`config.mk`:
```
export PLATFORM = asap7
export DESIGN_NAME = fsm_1110_framer_tx_flat
export DESIGN_NICKNAME = d
export VERILOG_FILES = /design/src/rtl/fsm_1110_framer_tx_if.sv /design/src/rtl/fsm_1110_framer_tx.sv /design/src/flat_wrapper.sv
export SDC_FILE = /design/constraint.sdc
export NUM_CORES = 1
export LEC_CHECK = 0
export BUFFER_PORTS_ARGS = -buffer_cell BUFx4_ASAP7_75t_R
export CAP_MARGIN = 10
export CORE_MARGIN = 2.5
export CORE_UTILIZATION = 35
export CORNER = BC
export CTS_CLUSTER_DIAMETER = 20
export CTS_CLUSTER_SIZE = 14
export DETAILED_ROUTE_END_ITERATION = 10
export PLACE_DENSITY = 0.58
export SLEW_MARGIN = 20
export SYNTH_ARGS = -nofsm -noshare
export SYNTH_HDL_FRONTEND = slang
export SYNTH_SLANG_ARGS = --single-unit
```
`constraint.sdc`:
```
# times in ps, capacitances in fF
create_clock -name clk -period 190 [get_ports clk]
set_clock_uncertainty 20 [all_clocks]
set_input_delay 19 -clock clk [delete_from_list [all_inputs] [get_ports clk]]
set_output_delay 19 -clock clk [all_outputs]
set_load 1 [all_outputs]
```
`src/rtl/fsm_1110_framer_tx_if.sv`:
```
// Source-side handshake plus serial line of the 1110 framer transmitter.
interface fsm_1110_framer_tx_if #(
   parameter int unsigned DATA_W = 8
);
   logic [DATA_W-1:0] tx_data;
   logic              tx_valid;
   logic              tx_ready;
   logic              out_bit;
   logic              out_en;
   logic              frame_done;

   modport master (
      output tx_data,
      output tx_valid,
      input  tx_ready,
      input  out_bit,
      input  out_en,
      input  frame_done
   );

   modport slave (
      input  tx_data,
      input  tx_valid,
      output tx_ready,
      output out_bit,
      output out_en,
      output frame_done
   );
endinterface

```
`src/rtl/fsm_1110_framer_tx.sv`:
```
// Serial framer: preamble 1110, then bit-stuffed MSB-first payload so "111" never
// occurs inside a frame, then GAP_W idle zeros.
module fsm_1110_framer_tx #(
   parameter int unsigned DATA_W = 8,
   parameter int unsigned GAP_W  = 2
) (
   input  logic                clk,
   input  logic                reset,
   fsm_1110_framer_tx_if.slave tx_if
);

   localparam int unsigned IDX_W = $clog2(DATA_W);
   localparam int unsigned CNT_W = (GAP_W > 4) ? $clog2(GAP_W) : 2;

   localparam logic [IDX_W-1:0] LastIdx = IDX_W'(DATA_W - 1);
   localparam logic [CNT_W-1:0] PreLast = CNT_W'(3);
   localparam logic [CNT_W-1:0] GapLast = CNT_W'(GAP_W - 1);

   typedef enum logic [2:0] {
      StIdle,
      StPre,
      StData,
      StStuff,
      StGap
   } state_e;

   state_e            r_state;
   logic [DATA_W-1:0] r_shift;
   logic [CNT_W-1:0]  r_cnt;
   logic [IDX_W-1:0]  r_idx;
   logic [1:0]        r_ones;
   logic              r_out_bit;
   logic              r_out_en;
   logic              r_frame_done;

   state_e            w_state;
   logic [DATA_W-1:0] w_shift;
   logic [CNT_W-1:0]  w_cnt;
   logic [IDX_W-1:0]  w_idx;
   logic [1:0]        w_ones;
   logic              w_out_bit;
   logic              w_out_en;
   logic              w_frame_done;
   logic              w_emit;

   // Registered outputs always describe the bit currently on the line, so the
   // next-state logic computes the bit for the following cycle.
   always_comb begin
      w_state      = r_state;
      w_shift      = r_shift;
      w_cnt        = r_cnt;
      w_idx        = r_idx;
      w_ones       = r_ones;
      w_out_bit    = 1'b0;
      w_out_en     = 1'b0;
      w_frame_done = 1'b0;
      w_emit       = 1'b0;

      case (r_state)
         StIdle: begin
            if (tx_if.tx_valid) begin
               w_state   = StPre;
               w_shift   = tx_if.tx_data;
               w_cnt     = '0;
               w_ones    = 2'd0;
               w_out_bit = 1'b1;
               w_out_en  = 1'b1;
            end
         end
         StPre: begin
            if (r_cnt == PreLast) begin
               w_state = StData;
               w_idx   = '0;
               w_emit  = 1'b1;
            end else begin
               w_cnt     = r_cnt + CNT_W'(1);
               w_out_bit = (r_cnt != CNT_W'(2));
               w_out_en  = 1'b1;
            end
         end
         StData: begin
            if (r_idx == LastIdx) begin
               w_state = StGap;
               w_cnt   = '0;
               w_ones  = 2'd0;
            end else if (r_ones == 2'd2) begin
               w_state  = StStuff;
               w_ones   = 2'd0;
               w_out_en = 1'b1;
            end else begin
               w_idx  = r_idx + IDX_W'(1);
               w_emit = 1'b1;
            end
         end
         StStuff: begin
            w_state = StData;
            w_idx   = r_idx + IDX_W'(1);
            w_emit  = 1'b1;
         end
         StGap: begin
            if (r_cnt == GapLast) begin
               w_state = StIdle;
            end else begin
               w_cnt = r_cnt + CNT_W'(1);
            end
         end
         default: begin
            w_state = StIdle;
         end
      endcase

      if (w_emit) begin
         w_out_bit    = r_shift[DATA_W-1];
         w_out_en     = 1'b1;
         w_shift      = {r_shift[DATA_W-2:0], 1'b0};
         w_ones       = r_shift[DATA_W-1] ? (r_ones + 2'd1) : 2'd0;
         w_frame_done = (w_idx == LastIdx);
      end
   end

   always_ff @(posedge clk) begin
      if (!reset) begin
         r_state      <= StIdle;
         r_shift      <= '0;
         r_cnt        <= '0;
         r_idx        <= '0;
         r_ones       <= 2'd0;
         r_out_bit    <= 1'b0;
         r_out_en     <= 1'b0;
         r_frame_done <= 1'b0;
      end else begin
         r_state      <= w_state;
         r_shift      <= w_shift;
         r_cnt        <= w_cnt;
         r_idx        <= w_idx;
         r_ones       <= w_ones;
         r_out_bit    <= w_out_bit;
         r_out_en     <= w_out_en;
         r_frame_done <= w_frame_done;
      end
   end

   assign tx_if.tx_ready   = (r_state == StIdle);
   assign tx_if.out_bit    = r_out_bit;
   assign tx_if.out_en     = r_out_en;
   assign tx_if.frame_done = r_frame_done;

endmodule

```
`src/flat_wrapper.sv`:
```
// flat-port wrapper written by rule: the top's interface ports become plain ports
module fsm_1110_framer_tx_flat 
#(
   parameter int unsigned DATA_W = 8,
   parameter int unsigned GAP_W  = 2
)
  (clk, reset, tx_if_tx_data, tx_if_tx_valid, tx_if_tx_ready, tx_if_out_bit, tx_if_out_en, tx_if_frame_done);
  fsm_1110_framer_tx_if #(.DATA_W(DATA_W)) tx_if_i ();
  input  logic clk;
  input  logic reset;
  input wire logic [$bits(tx_if_i.tx_data)-1:0] tx_if_tx_data;
  input wire logic [$bits(tx_if_i.tx_valid)-1:0] tx_if_tx_valid;
  output wire logic [$bits(tx_if_i.tx_ready)-1:0] tx_if_tx_ready;
  output wire logic [$bits(tx_if_i.out_bit)-1:0] tx_if_out_bit;
  output wire logic [$bits(tx_if_i.out_en)-1:0] tx_if_out_en;
  output wire logic [$bits(tx_if_i.frame_done)-1:0] tx_if_frame_done;
  assign tx_if_i.tx_data = tx_if_tx_data;
  assign tx_if_i.tx_valid = tx_if_tx_valid;
  assign tx_if_tx_ready = tx_if_i.tx_ready;
  assign tx_if_out_bit = tx_if_i.out_bit;
  assign tx_if_out_en = tx_if_i.out_en;
  assign tx_if_frame_done = tx_if_i.frame_done;
  fsm_1110_framer_tx #(.DATA_W(DATA_W), .GAP_W(GAP_W)) u_core (.clk(clk), .reset(reset), .tx_if(tx_if_i));
endmodule
```
== Word-level counts from Yosys, hierarchy flattened ==
Index checks and enable logic that the tools add are counted.

* Bits in latches: 0
* ROM bits: 0
* Memories kept: 0
* RAM bits: 0
* Register bits after elaboration: 21

* Reduce and logical (&&, ||, !) cells: 12
* Multipliers: 0
* Add/sub/neg operators: 3
* Magnitude comparators: 0
* Mux-type cells: 36
* Shifts and indexed selects: 0
* Eq/ne operators: 19
* Div/mod/pow operators: 0
* Bitwise operators: 1

{| class="wikitable"
|+ Operators by type and width
! operator !! count
|-
| $mux 3 || 8
|-
| $mux 8 || 3
|-
| $mux 2 || 8
|-
| $pmux 3 s5 || 1
|-
| $mux 1 || 10
|-
| $eq 3x3->1 const B || 3
|-
| $pmux 3 s3 || 1
|-
| $ne 2x2->1 const B || 4
|-
| $pmux 2 s4 || 1
|-
| $eq 3x2->1 const B || 2
|-
| $ne 2x1->1 const B || 3
|-
| $pmux 1 s3 || 2
|-
| $reduce_and 2->1 || 3
|-
| $reduce_and 5->1 || 1
|-
| $add 2x1->2 const B || 2
|-
| $eq 2x2->1 const B || 2
|-
| $ne 4x1->1 const B || 1
|-
| $pmux 2 s2 || 1
|-
| $reduce_and 4->1 || 1
|-
| $reduce_bool 2->1 || 2
|-
| $reduce_bool 4->1 || 1
|-
| $add 3x1->3 const B || 1
|-
| $eq 3x1->1 const B || 1
|-
| $logic_not 3->1 || 1
|-
| other kinds (8) || 8
|}

== Logic depth before layout (Yosys ltp) ==
Gate-level depths: netlist of run 1.

* Word-level depth: 6
* Mapped depth: 7

== Least setup slack after synthesis of run 1 ==
No wires, ideal clock.

* Path kind: flip-flop to flip-flop
* Start point: register u_core.r_state[2]
* End point: register u_core.r_shift[2]
* Data required time: 154.9 ps
* Arrival: 159.3 ps
* Clock period less this slack: 194.3 ps
* Slack: -4.3 ps
* Buffers on the path: 2
* Cell stages (with the launch flop): 7
* Cell sequence: DFFHQNx1 -> BUFx3 -> AND3x1 -> AO21x1 -> BUFx6f -> AO32x1 -> OA21x2

* Cells in the longest elaborated chain, start to end: 4
* Elaborated cells between the ends (all ways): 9

{| class="wikitable"
|+ Ends and longest elaborated chain
! element !! line !! text
|-
| start: declaration || fsm_1110_framer_tx.sv:27 || <nowiki>state_e r_state;</nowiki>
|-
| start signal: assignment || fsm_1110_framer_tx.sv:123 || <nowiki>r_state <= StIdle;</nowiki>
|-
| start signal: assignment || fsm_1110_framer_tx.sv:132 || <nowiki>r_state <= w_state;</nowiki>
|-
| $eq 3x2->1 / $eq 3x1->1 (equally long branches) || fsm_1110_framer_tx.sv:59 || <nowiki>case (r_state)</nowiki>
|-
| $pmux 1 s3 || fsm_1110_framer_tx.sv:59 ||
|-
| $reduce_bool 2->1 (no line) || -- ||
|-
| $reduce_and 2->1 (no line) || -- ||
|-
| end signal: assignment || fsm_1110_framer_tx.sv:133 || <nowiki>r_shift <= w_shift;</nowiki>
|-
| end: declaration || fsm_1110_framer_tx.sv:28 || <nowiki>logic [DATA_W-1:0] r_shift;</nowiki>
|}

Parallel ways exist; a longest one is shown, timed or not.
A chain may end at the register's enable or synchronous reset.

== Worst setup path after layout of run 1 ==
* Start point: register u_core.r_state[0]
* End point: register u_core.r_state[0]

* Cells in the longest elaborated chain, start to end: 3
* Elaborated cells between the ends (all ways): 11

{| class="wikitable"
|+ Ends and longest elaborated chain
! element !! line
|-
| $eq 3x2->1, or another cell as far along || fsm_1110_framer_tx.sv:59
|-
| $ne 3x1->1 (no line), or another cell as far along || --
|-
| $reduce_and 4->1 (no line) || --
|}

Parallel ways exist; a longest one is shown, timed or not.

==> metrics.cfg, run 1 <==
[outcome]
outcome=complete, but fails checks
violations=setup timing

[critical_path]
crit_end=u_core.r_state[0]$_SDFFE_PN0P_
crit_chain=BUFx6f > AND2x4 > OA211x2 > OR3x1 > AOI21x1 > OA211x2
crit_path_end_kind=register
r2r-start=u_core.r_state[0]$_SDFFE_PN0P_
worst_path_most_repeated_cell=OA211x2
cp_slowest_stage_delay_ps=51
crit_type=reg2reg
cp_top_family=compound AO/OA/AOI/OAI gates
arrival_ps=208
reg2reg_slack_ps=-8
cp.buffers_inverters=1
crit_path_start=u_core.r_state[0]$_SDFFE_PN0P_
rr_worst_depth=6
critPathLaunchType=register
slowest_stage=DFFHQNx2
crit_fanout=5
required_ps=200
rr_endpoint=u_core.r_state[0]$_SDFFE_PN0P_
cp.depth=6

[power_and_ir_drop]
netSwitchingFraction_pct=33.0
power.density_mw_per_mm2=32900
power.share.combinational_pct=56.8
p_clk_share_pct=13.5
seqPwrFrac_pct=29.7
power.leakage_nw=17.9
intPower_mw=0.555
switching_power_mw=0.273
irDropWorstVdd_mv=6.50

[clock_tree]
ctsRootBufferMaster=BUFx2
clkTransAtPathRegs_ps=28
cts_buffers=3
cts_tree=built
cts_buffer_depth=2
cts_sinks=21
clkLatencyLatePin_ps=36
h-tree-depth=1

[sta]
setup_ws_ps=-7.65
post-route-period-util_pct=104
worstMarginPinSlew_ps=39.0
maxSlewHeadroom_pct=87.8
rsz0062_at_grt=yes
finalSetupViolations=11
finalHoldViolations=0
min_period_ps=198
final.setup.tns_ps=-55.7
slew_violations=0
fmaxAchievable_mhz=5060

[route]
routed_wl_um=398
dr_wl_m4_um=24
vias_per_cell=5.82
wl_per_cell_um=1.57
ant_nets=0
routed-wl-m3_um=183
drtIter0Drc=43
vias=1479
m2_length_um=179
drc=0
drt_pre_antenna_iters=3

[logic_synthesis]
ys_seq_elements=21
synth-adder-area-share_pct=0.709
synth_xor_area_share_pct=0
synth_compound_area_share_pct=24.6
yosysUniqueCellTypes=30
synth_fp_nets=166
syn_area_um2=18.5
netlist_instances=155
yosysWarnings=1
synth-simple-area-share_pct=29.6
syn_avg_cell_area_um2=0.119
ys_seq_area_share_pct=33.1
synth_comb_area_leader=simple AND/OR/NAND/NOR gates

[floorplan]
dieArea_um2=151
fp.dieH_um=12.3
rows=26
coreArea_um2=50.4
pin_count=15
die_w_um=12.3
start_util_pct=36.7

[finish]
area_growth_pct=35.7
diodes=0
finish.utilization_pct=49.9
fin_cells=254
drive_gt1_share_pct=51.5
final_cell_mix=23 x INVx1, 23 x BUFx3, 18 x DFFHQNx1, 15 x OA21x2, 13 x BUFx4
layout.nets=214

[place]
gp_congestion=0.508
io_buffers=14
hpwl_um=296
placed_cells=233

[global_routing]
grt_max_degree=25
grt-ovfl-total=0
grt_pass1_wl_um=640
grt_use_total_pct=3.16
grt_pass1_vias=1453

[flow_run]
cap_violations=0

[min_path]
hold_path.class=in2reg

registers in the layout, indices dropped and copies added (netlist names):
register / cells
u_core.tx_if.out_bit: 1
u_core.tx_if.frame_done: 1
u_core.r_shift: 8
u_core.tx_if.out_en: 1
u_core.r_ones: 2
u_core.r_state: 3
u_core.r_cnt: 2
u_core.r_idx: 3
synth_stat cells:
master	count	area [um2]
OR3x1	7	0.612
AND5x1	1	0.117
INVx1	23	1.01
NAND3x1	2	0.321
OA21x2	15	1.53
AND4x1	3	0.306
AO32x1	10	1.17
NAND2x1	2	0.175
OR2x2	2	0.175
DFFHQNx1	21	6.12
BUFx3	2	0.175
AND3x1	14	1.22
NOR3x1	1	0.160
AOI22x1	1	0.146
OA33x2	1	0.146
AND2x4	1	0.146
AOI21x1	2	0.233
AO22x1	1	0.131
MAJx2	1	0.131
INVx2	2	0.117
BUFx6f	4	0.583
AND2x2	10	0.875
BUFx2	3	0.219
BUFx4f	1	0.117
NOR2x1	11	0.962
OA31x2	1	0.219
OR4x1	4	0.408
AO21x1	3	0.262
OA211x2	5	0.583
AO221x1	1	0.146
worst min path at each step:
stage / startpoint / endpoint / slack [ps] / cells past startpoint
finish: tx_if_tx_data[0] / u_core.r_shift[0]$_SDFFE_PP0P_ / 3 / 4
global route: reset / u_core.r_cnt[0]$_SDFFE_PN0P_ / 3 / 3
CTS: tx_if_tx_data[0] / u_core.r_shift[0]$_SDFFE_PP0P_ / 3 / 4
detailed placement: u_core.r_shift[7]$_SDFFE_PN0P_ / u_core.r_ones[1]$_SDFFE_PN0P_ / 31 / 2
global placement: u_core.r_ones[1]$_SDFFE_PN0P_ / u_core.r_ones[1]$_SDFFE_PN0P_ / 31 / 2
floorplan: reset / u_core.r_idx[0]$_SDFF_PN0_ / 11 / 2
worst reg2reg max path: stages (launching register included):
cell,delay [ps]
DFFHQNx2,51
BUFx6f,18
AND2x4,15
OA211x2,32
OR3x1,27
AOI21x1,10
OA211x2,19
power groups by stage:
| stage | sequential, mW | combinational (mW) | clock, mW |
|---|---|---|---|
| after floorplan | 0.250 | 0.299 | 0 |
| after CTS | 0.244 | 0.426 | 0.113 |
| final | 0.245 | 0.470 | 0.112 |
| after global placement | 0.252 | 0.374 | 0 |
| after global routing | 0.248 | 0.488 | 0.118 |
| after detailed placement | 0.251 | 0.377 | 0 |
routing by layer:
metal	part of all wire (%)	GRT usage, %
M7	0	0
M6	0	0
M5	2.5	0.892
M4	6.0	1.01
M3	46	6.02
M2	45	7.35
area by class of cell:
cell class | count | area (um2)
clock buffer | 4 | 0.452
fill | 277 | 25.3
inverter | 25 | 1.12
multi-input combinational | 99 | 10.7
sequential | 21 | 6.17
tap | 52 | 1.52
timing repair buffer | 53 | 5.16
what timing repair did:
item | in CTS | in global routing
hold buffers | 9 | 0
endpoints found under the hold margin | 17 | 0
setup buffers | 5 | 3
pin swaps | 5 | 9
resized for setup | 9 | 11
setup endpoints to repair | 11 | 11
through the flow:
step | hold slack, ps | instance area, um2 | power [mW] | worst slack (ps)
floorplan | 10.7 | 18.7 | 0.549 | 0.788
global placement | 31.2 | 22.5 | 0.626 | -9.63
detailed placement | 30.6 | 22.5 | 0.629 | -11.0
CTS | 3.12 | 24.4 | 0.783 | -4.93
global route | 3.21 | 25.1 | 0.853 | -11.1
finish | 2.73 | 25.1 | 0.827 | -7.65
kinds of logic (layout without fill, tap and decap cells):
kind of cell	after synthesis	after routing
AO/OA/AOI/OAI	40	40
adder cells (fa/ha/maj)	1	1
buffers and inverters	35	82
flip-flops	21	21
AND/OR/NAND/NOR	58	58
(Power assumes the default switching activity.)
==> inputs of run 2 (changes only) <==
--- a/config.mk
+++ b/config.mk
@@ -5,12 +5,12 @@
 export SDC_FILE = /design/constraint.sdc
 export NUM_CORES = 1
 export LEC_CHECK = 0
-export BUFFER_PORTS_ARGS = -buffer_cell BUFx4_ASAP7_75t_R
+export BUFFER_PORTS_ARGS = -buffer_cell BUFx2_ASAP7_75t_R
 export CAP_MARGIN = 10
 export CORE_MARGIN = 2.5
 export CORE_UTILIZATION = 35
 export CORNER = BC
-export CTS_CLUSTER_DIAMETER = 20
+export CTS_CLUSTER_DIAMETER = 30
 export CTS_CLUSTER_SIZE = 14
 export DETAILED_ROUTE_END_ITERATION = 10
 export PLACE_DENSITY = 0.58
==> run 2 against run 1 <==
Compared with the run above:
- design area down 0.29%
- register-to-register slack better by 8 ps
- non-clock buffer count up 4
- the flow now finishes without violations
- via count up 5.5%
- highest routed layer unchanged
==> metrics.cfg, run 2 (synthesis results as in run 1) <==
[sta]
finalSetupViolations=0  ; was 11
setup_ws_ps=0.261  ; was -7.65 ps
min_period_ps=190  ; was 198 ps
rsz0062_at_grt=yes  ; unchanged
fmaxAchievable_mhz=5270  ; was 5060 MHz
worstMarginPinSlew_ps=63.4  ; was 39.0 ps
final.setup.tns_ps=0  ; was -55.7 ps
holdWs_ps=2.74  ; was 2.73 ps
maxSlewHeadroom_pct=80.2  ; was 87.8%
slew_violations=0  ; unchanged
post-route-period-util_pct=99.9  ; was 104%
finalHoldViolations=0  ; unchanged

[critical_path]
cp_top_family=compound AO/OA/AOI/OAI gates  ; unchanged
required_ps=199  ; was 200 ps
crit_path_start=u_core.r_state[0]$_SDFFE_PN0P_  ; unchanged
cp.buffers_inverters=2  ; was 1
slowest_stage=DFFHQNx2  ; unchanged
crit_type=reg2reg  ; unchanged
crit_fanout=7  ; was 5
r2r-start=u_core.r_state[0]$_SDFFE_PN0P_  ; unchanged
cp_slowest_stage_delay_ps=56  ; was 51 ps
crit_path_end_kind=register  ; unchanged
rr_worst_depth=6  ; unchanged
reg2reg_slack_ps=0.3  ; was -8 ps
critPathLaunchType=register  ; unchanged
arrival_ps=199  ; was 208 ps
rr_endpoint=u_core.r_shift[6]$_SDFFE_PN0P_  ; was u_core.r_state[0]$_SDFFE_PN0P_
crit_chain=INVx2 > OA211x2 > AO221x1 > BUFx6f > NOR2x1 > OA21x2  ; was BUFx6f > AND2x4 > OA211x2 > OR3x1 > AOI21x1 > OA211x2

[finish]
final_cell_mix=27 x BUFx2, 26 x BUFx3, 23 x INVx1, 18 x DFFHQNx1, 15 x OA21x2  ; was 23 x INVx1, 23 x BUFx3, 18 x DFFHQNx1, 15 x OA21x2, 13 x BUFx4
layout.nets=218  ; was 214
reg_top3=u_core.r_shift (8), u_core.r_idx (3), u_core.r_state (3)  ; unchanged
regMostFlops=u_core.r_shift  ; unchanged
fin_cells=258  ; was 254
area_growth_pct=35.4  ; was 35.7%
layout_commonest_cell=BUFx2
largest_reg_flops=8  ; unchanged
diodes=0  ; unchanged
drive_gt1_share_pct=51.5  ; about the same

[flow_run]
cap_violations=0  ; unchanged

[route]
wl_per_cell_um=1.60  ; was 1.57 um
ant_nets=0  ; unchanged
drt_pre_antenna_iters=4  ; was 3
routed_wl_um=412  ; was 398 um
drtIter0Drc=41  ; was 43
vias_per_cell=6.05  ; was 5.82
drc=0  ; unchanged
vias=1561  ; was 1,479

[floorplan]
dieArea_um2=151  ; unchanged
die_w_um=12.3  ; unchanged
rows=26  ; unchanged
start_util_pct=36.7  ; unchanged
coreArea_um2=50.4  ; unchanged
pin_count=15  ; unchanged
fp.dieH_um=12.3  ; unchanged

[global_routing]
grt_pass1_vias=1432  ; was 1,453
grt_max_degree=25  ; unchanged
grt_pass1_wl_um=652  ; was 640 um
grt_use_total_pct=3.24  ; was 3.16%
grt-ovfl-total=0  ; unchanged

[place]
io_buffers=14  ; unchanged
placed_cells=233  ; unchanged
place_ws_ps=-10.7  ; was -11.0 ps
gp_congestion=0.504  ; was 0.508
hpwl_um=307  ; was 296 um

[clock_tree]
cts_buffer_depth=2  ; unchanged
clkTransAtPathRegs_ps=31  ; was 28 ps
cts_tree=built  ; unchanged
cts_buffers=3  ; unchanged
h-tree-depth=1  ; unchanged
clkLatencyLatePin_ps=37  ; was 36 ps
cts_sinks=21  ; unchanged
ctsRootBufferMaster=BUFx2  ; unchanged

[min_path]
min_delay_path_depth=4  ; unchanged
hold_path.class=in2reg  ; unchanged
whs_endpoint=u_core.r_shift[4]$_SDFFE_PN0P_  ; was u_core.r_shift[0]$_SDFFE_PP0P_
hp-start=tx_if_tx_data[4]  ; was tx_if_tx_data[0]

[power_and_ir_drop]
irDropWorstVdd_mv=8.09  ; was 6.50 mV
power.total_mw=0.853  ; was 0.827 mW
power.density_mw_per_mm2=34000  ; was 32,900 mW/mm2
power.leakage_nw=17.9  ; about the same

[outcome]
outcome=finished, final reports clean  ; was complete, but fails checks

==> run 2: through the flow <==
stage,util [%],area (um2)
CTS,47.1,23.7
global route,49.7,25.1
detailed placement,43.9,22.1
floorplan,-,18.7
global placement,43.9,22.1
finish,49.7,25.1
==> run 2: report_power, final <==
group | total (mW) | leakage, nW | internal [mW] | switching (mW)
Combinational | 0.455 | 13.8 | 0.270 | 0.185
Clock | 0.151 | 0.587 | 0.0916 | 0.0593
Sequential | 0.247 | 3.56 | 0.221 | 0.0268
Total | 0.853 | 17.9 | 0.582 | 0.271
==> run 2: how the worst max path moves through the flow <==
stage	end	slack (ps)	cells past startpoint
after floorplan	u_core.r_shift[7]$_SDFFE_PN0P_	0.8	6
after global placement	u_core.r_shift[1]$_SDFFE_PN0P_	-5	4
after detailed placement	u_core.r_shift[7]$_SDFFE_PN0P_	-11	4
after CTS	tx_if_tx_ready	-3	3
after global routing	u_core.r_shift[6]$_SDFFE_PN0P_	-3	6
final	u_core.r_shift[6]$_SDFFE_PN0P_	0.3	6
==> run 2: layout make-up <==
type                       instances  area, um2
fill                             265       25.4
multi-input combinational         99       10.6
sequential                        21       6.17
timing repair buffer              57       5.04
tap                               52       1.52
inverter                          25       1.12
clock buffer                       4      0.656
==> run 2: repair_timing <==
item / 4_1_cts / 5_1_grt
hold buffers: 11 / 0
resized for setup: 5 / 15
pin swaps: 0 / 5
setup buffers: 1 / 9
setup endpoints to repair: 13 / 8
hold endpoints to repair: 12 / 0
==> run 2: worst reg2reg max path, stage delays in order, from the launching register on <==
cell	delay, ps
DFFHQNx2	56
INVx2	10
OA211x2	30
AO221x1	25
BUFx6f	17
NOR2x1	9
OA21x2	16
==> run 2: routing by layer <==
layer	GRT usage, %	vias to the layer above	wire length (um)
M5	0.811	0	9
M1	-	646	-
M6	0	0	0
M3	6.35	71	196
M2	7.45	839	174
M7	0	-	0
M4	1.03	5	31
==> inputs of run 3 (changes only) <==
--- a/config.mk
+++ b/config.mk
@@ -5,6 +5,7 @@
 export SDC_FILE = /design/constraint.sdc
 export NUM_CORES = 1
 export LEC_CHECK = 0
+export ABC_AREA = 1
 export BUFFER_PORTS_ARGS = -buffer_cell BUFx2_ASAP7_75t_R
 export CAP_MARGIN = 10
 export CORE_MARGIN = 2.5
==> run 3 against run 2 <==
Compared with the run above:
- global-route usage fell by 0.18 points
- sequential share of layout area fell by 2.6 points
- critical path depth rose by 1
- design area rose by 12%
- worst setup slack got worse by 0.25 ps
- hold slack got worse by 2.3 ps
- synthesized cell count rose by 9.7%
- die area rose by 8.1%
- sequential power fell by 23%
- largest cell class unchanged
==> metrics.cfg, run 3 <==
[global_routing]
grt_pass1_wl_um=674  ; was 652 um
grt_pass1_vias=1540  ; was 1,432
grt_use_total_pct=3.06  ; was 3.24%
grt-ovfl-total=0  ; unchanged
grt_max_degree=15  ; was 25

[floorplan]
coreArea_um2=58.4  ; was 50.4 um2
dieArea_um2=163  ; was 151 um2
fp.dieH_um=12.8  ; was 12.3 um
rows=28  ; was 26
start_util_pct=36.1  ; was 36.7%
pin_count=15  ; unchanged
die_w_um=12.8  ; was 12.3 um

[critical_path]
rr_worst_depth=7  ; was 6
crit_chain=BUFx3 > NAND3x1 > INVx1 > NAND2x1 > NAND2x1 > AO21x1 > AND2x2  ; was INVx2 > OA211x2 > AO221x1 > BUFx6f > NOR2x1 > OA21x2
crit_end=u_core.r_state[0]$_SDFFE_PN0P_  ; was u_core.r_shift[6]$_SDFFE_PN0P_
crit_type=reg2reg  ; unchanged
crit_fanout=5  ; was 7
worst_path_most_repeated_cell=NAND2x1
r2r-start=u_core.r_state[2]$_SDFFE_PN0P_  ; was u_core.r_state[0]$_SDFFE_PN0P_
cp.depth=7  ; was 6
reg2reg_slack_ps=0.01  ; was 0.3 ps
arrival_ps=208  ; was 199 ps
slowest_stage=DFFHQNx2  ; unchanged
critPathLaunchType=register  ; unchanged
cp_slowest_stage_delay_ps=61  ; was 56 ps
cp.buffers_inverters=2  ; unchanged
required_ps=208  ; was 199 ps
rr_endpoint=u_core.r_state[0]$_SDFFE_PN0P_  ; was u_core.r_shift[6]$_SDFFE_PN0P_
cp_top_family=flip-flops  ; was compound AO/OA/AOI/OAI gates
crit_path_start=u_core.r_state[2]$_SDFFE_PN0P_  ; was u_core.r_state[0]$_SDFFE_PN0P_
crit_path_end_kind=register  ; unchanged

[place]
io_buffers=14  ; unchanged
place_area_um2=25.2  ; was 22.1 um2
place_ws_ps=-1.32  ; was -10.7 ps
hpwl_um=334  ; was 307 um
gp_congestion=0.513  ; was 0.504

[sta]
finalHoldViolations=0  ; unchanged
final.setup.tns_ps=0  ; unchanged
rsz0062_at_grt=yes  ; unchanged
worstMarginPinSlew_ps=65.9  ; was 63.4 ps
finalSetupViolations=0  ; unchanged
maxSlewHeadroom_pct=79.4  ; was 80.2%
min_period_ps=190  ; about the same
setup_ws_ps=0.00976  ; was 0.261 ps
holdWs_ps=0.444  ; was 2.74 ps
post-route-period-util_pct=100  ; was 99.9%
slew_violations=0  ; unchanged
fmaxAchievable_mhz=5260  ; was 5270 MHz

[power_and_ir_drop]
netSwitchingFraction_pct=35.6  ; was 31.8%
power.density_mw_per_mm2=16900  ; was 34,000 mW/mm2
seqPwrFrac_pct=40.4  ; was 29.0%
power.leakage_nw=18.8  ; was 17.9 nW
intPower_mw=0.304  ; was 0.582 mW
p_clk_share_pct=17.1  ; was 17.7%
irDropWorstVdd_mv=3.79  ; was 8.09 mV
power.share.combinational_pct=42.5  ; was 53.3%
switching_power_mw=0.169  ; was 0.271 mW

[logic_synthesis]
yosysWarnings=1  ; unchanged
ys_seq_elements=21  ; unchanged
synth_fp_nets=181  ; was 166
syn_avg_cell_area_um2=0.124  ; was 0.119 um2
netlist.area_leader.share_pct=29.0  ; was 33.1%
yosysTopAreaCell=DFFHQNx1  ; unchanged
postSynth.asyncResetShare_pct=0  ; unchanged
synth.area.top_cells=DFFHQNx1 29%, NAND2x1 10%, AOI21x1 9.4%  ; was DFFHQNx1 33%, OA21x2 8.3%, AND3x1 6.6%
yosys-top-cells-count=25 x INVx1, 24 x NAND2x1, 21 x DFFHQNx1  ; was 23 x INVx1, 21 x DFFHQNx1, 15 x OA21x2
ys_seq_area_share_pct=29.0  ; was 33.1%
yosysUniqueCellTypes=29  ; was 30
ys.flop_type=DFFHQNx1  ; unchanged
netlist_instances=170  ; was 155
yosysMostFrequentCell=INVx1  ; unchanged
syn_area_um2=21.1  ; was 18.5 um2

[outcome]
outcome=finished, final reports clean  ; unchanged

[route]
drt_pre_antenna_iters=2  ; was 4
ant_nets=0  ; unchanged
wl_per_cell_um=1.40  ; was 1.60 um
vias=1478  ; was 1,561
routed_wl_um=401  ; was 412 um
drc=0  ; unchanged
drtIter0Drc=5  ; was 41
vias_per_cell=5.15  ; was 6.05

[flow_run]
cap_violations=0  ; unchanged

[finish]
area_growth_pct=32.6  ; was 35.4%
largest_reg_flops=8  ; unchanged
regMostFlops=u_core.r_shift  ; unchanged
reg_top3=u_core.r_shift (8), u_core.r_idx (3), u_core.r_state (3)  ; unchanged
final_area_um2=27.9  ; was 25.1 um2
layout.nets=243  ; was 218
final_cell_mix=36 x BUFx2, 29 x BUFx3, 24 x INVx1, 23 x NAND2x1, 19 x DFFHQNx1  ; was 27 x BUFx2, 26 x BUFx3, 23 x INVx1, 18 x DFFHQNx1, 15 x OA21x2
drive_gt1_share_pct=44.6  ; was 51.5%
layout_commonest_cell=BUFx2  ; unchanged
diodes=0  ; unchanged

[clock_tree]
clkLatencyLatePin_ps=35  ; was 37 ps
h-tree-depth=1  ; unchanged
ctsRootBufferMaster=BUFx2  ; unchanged
cts_buffer_depth=2  ; unchanged
cts_tree=built  ; unchanged
cts_buffers=3  ; unchanged
cts_sinks=21  ; unchanged
clkTransAtPathRegs_ps=27  ; was 31 ps

[min_path]
hold_path.class=in2reg  ; unchanged

-- run 3: worst reg2reg max path, stage by stage, from the launching register on --
cell,delay [ps]
DFFHQNx2,61
BUFx3,24
NAND3x1,17
INVx1,16
NAND2x1,18
NAND2x1,8
AO21x1,16
AND2x2,15
-- run 3: stage by stage --
stage          util [%]  power [mW]  cells
4_1_cts            46.5       0.462    282
5_1_grt            47.9       0.486    287
3_5_place_dp       43.2       0.375    257
3_3_place_gp       43.2       0.373    257
2_1_floorplan         -       0.330    170
6_report           47.9       0.473    287
-- run 3: how the worst min path moves through the flow --
stage	startpoint	to	slack [ps]	depth (start not counted)
after floorplan	tx_if_tx_data[1]	u_core.r_shift[1]$_SDFFE_PN0P_	3	2
after global placement	tx_if_tx_data[4]	u_core.r_shift[4]$_SDFFE_PN0P_	16	3
after detailed placement	tx_if_tx_data[2]	u_core.r_shift[2]$_SDFFE_PN0P_	17	3
after CTS	tx_if_tx_data[2]	u_core.r_shift[2]$_SDFFE_PN0P_	0.1	5
after global routing	tx_if_tx_data[1]	u_core.r_shift[1]$_SDFFE_PN0P_	0.8	5
final	tx_if_tx_data[1]	u_core.r_shift[1]$_SDFFE_PN0P_	0.4	5
-- run 3: repair_timing --
action / CTS / global route
hold buffers: 18 / 0
setup buffers: 4 / 5
hold endpoints to repair: 15 / 0
pin swaps: 1 / 15
gates resized for setup: 2 / 7
endpoints found under the setup margin: 5 / 12
-- run 3: area by class of cell --
| class | count | area (um2) |
|---|---|---|
| timing repair buffer | 65 | 5.45 |
| inverter | 30 | 1.55 |
| tap | 56 | 1.63 |
| clock buffer | 4 | 0.292 |
| fill | 296 | 30.4 |
| sequential | 21 | 6.15 |
| multi-input combinational | 111 | 12.9 |
-- run 3: logic make-up (layout without fill, tap and decap cells) --
logic type                 after synthesis  count (layout)  synth area share (%)
DFF                                     21              21                  29.0
and+or+nand+nor                         64              64                  31.8
adders and majority gates                1               1                 0.622
AOI/OAI and AO/OA                       43              43                  24.6
xor gates and xnor gates                 3               3                  2.28
buffers and inverters                   38              99                  11.6
-- run 3: power groups by stage --
| stage | sequential (mW) | combinational [mW] | clock, mW |
|---|---|---|---|
| after floorplan | 0.197 | 0.133 | 0 |
| after global placement | 0.198 | 0.175 | 0 |
| after detailed placement | 0.198 | 0.176 | 0 |
| after CTS | 0.191 | 0.189 | 0.0812 |
| after global routing | 0.192 | 0.210 | 0.0838 |
| final | 0.191 | 0.201 | 0.0807 |
-- run 3: metal layers --
metal  wire (um)  part of all wire, %  up-vias  GRT usage [%]
M1             -                    -      655              -
M2           146                   36      784           5.56
M3           212                   53       32           6.88
M4            36                  9.0        7           1.69
M5             6                  1.5        0          0.567
M6             0                    0        0              0
M7             0                    0        -              0
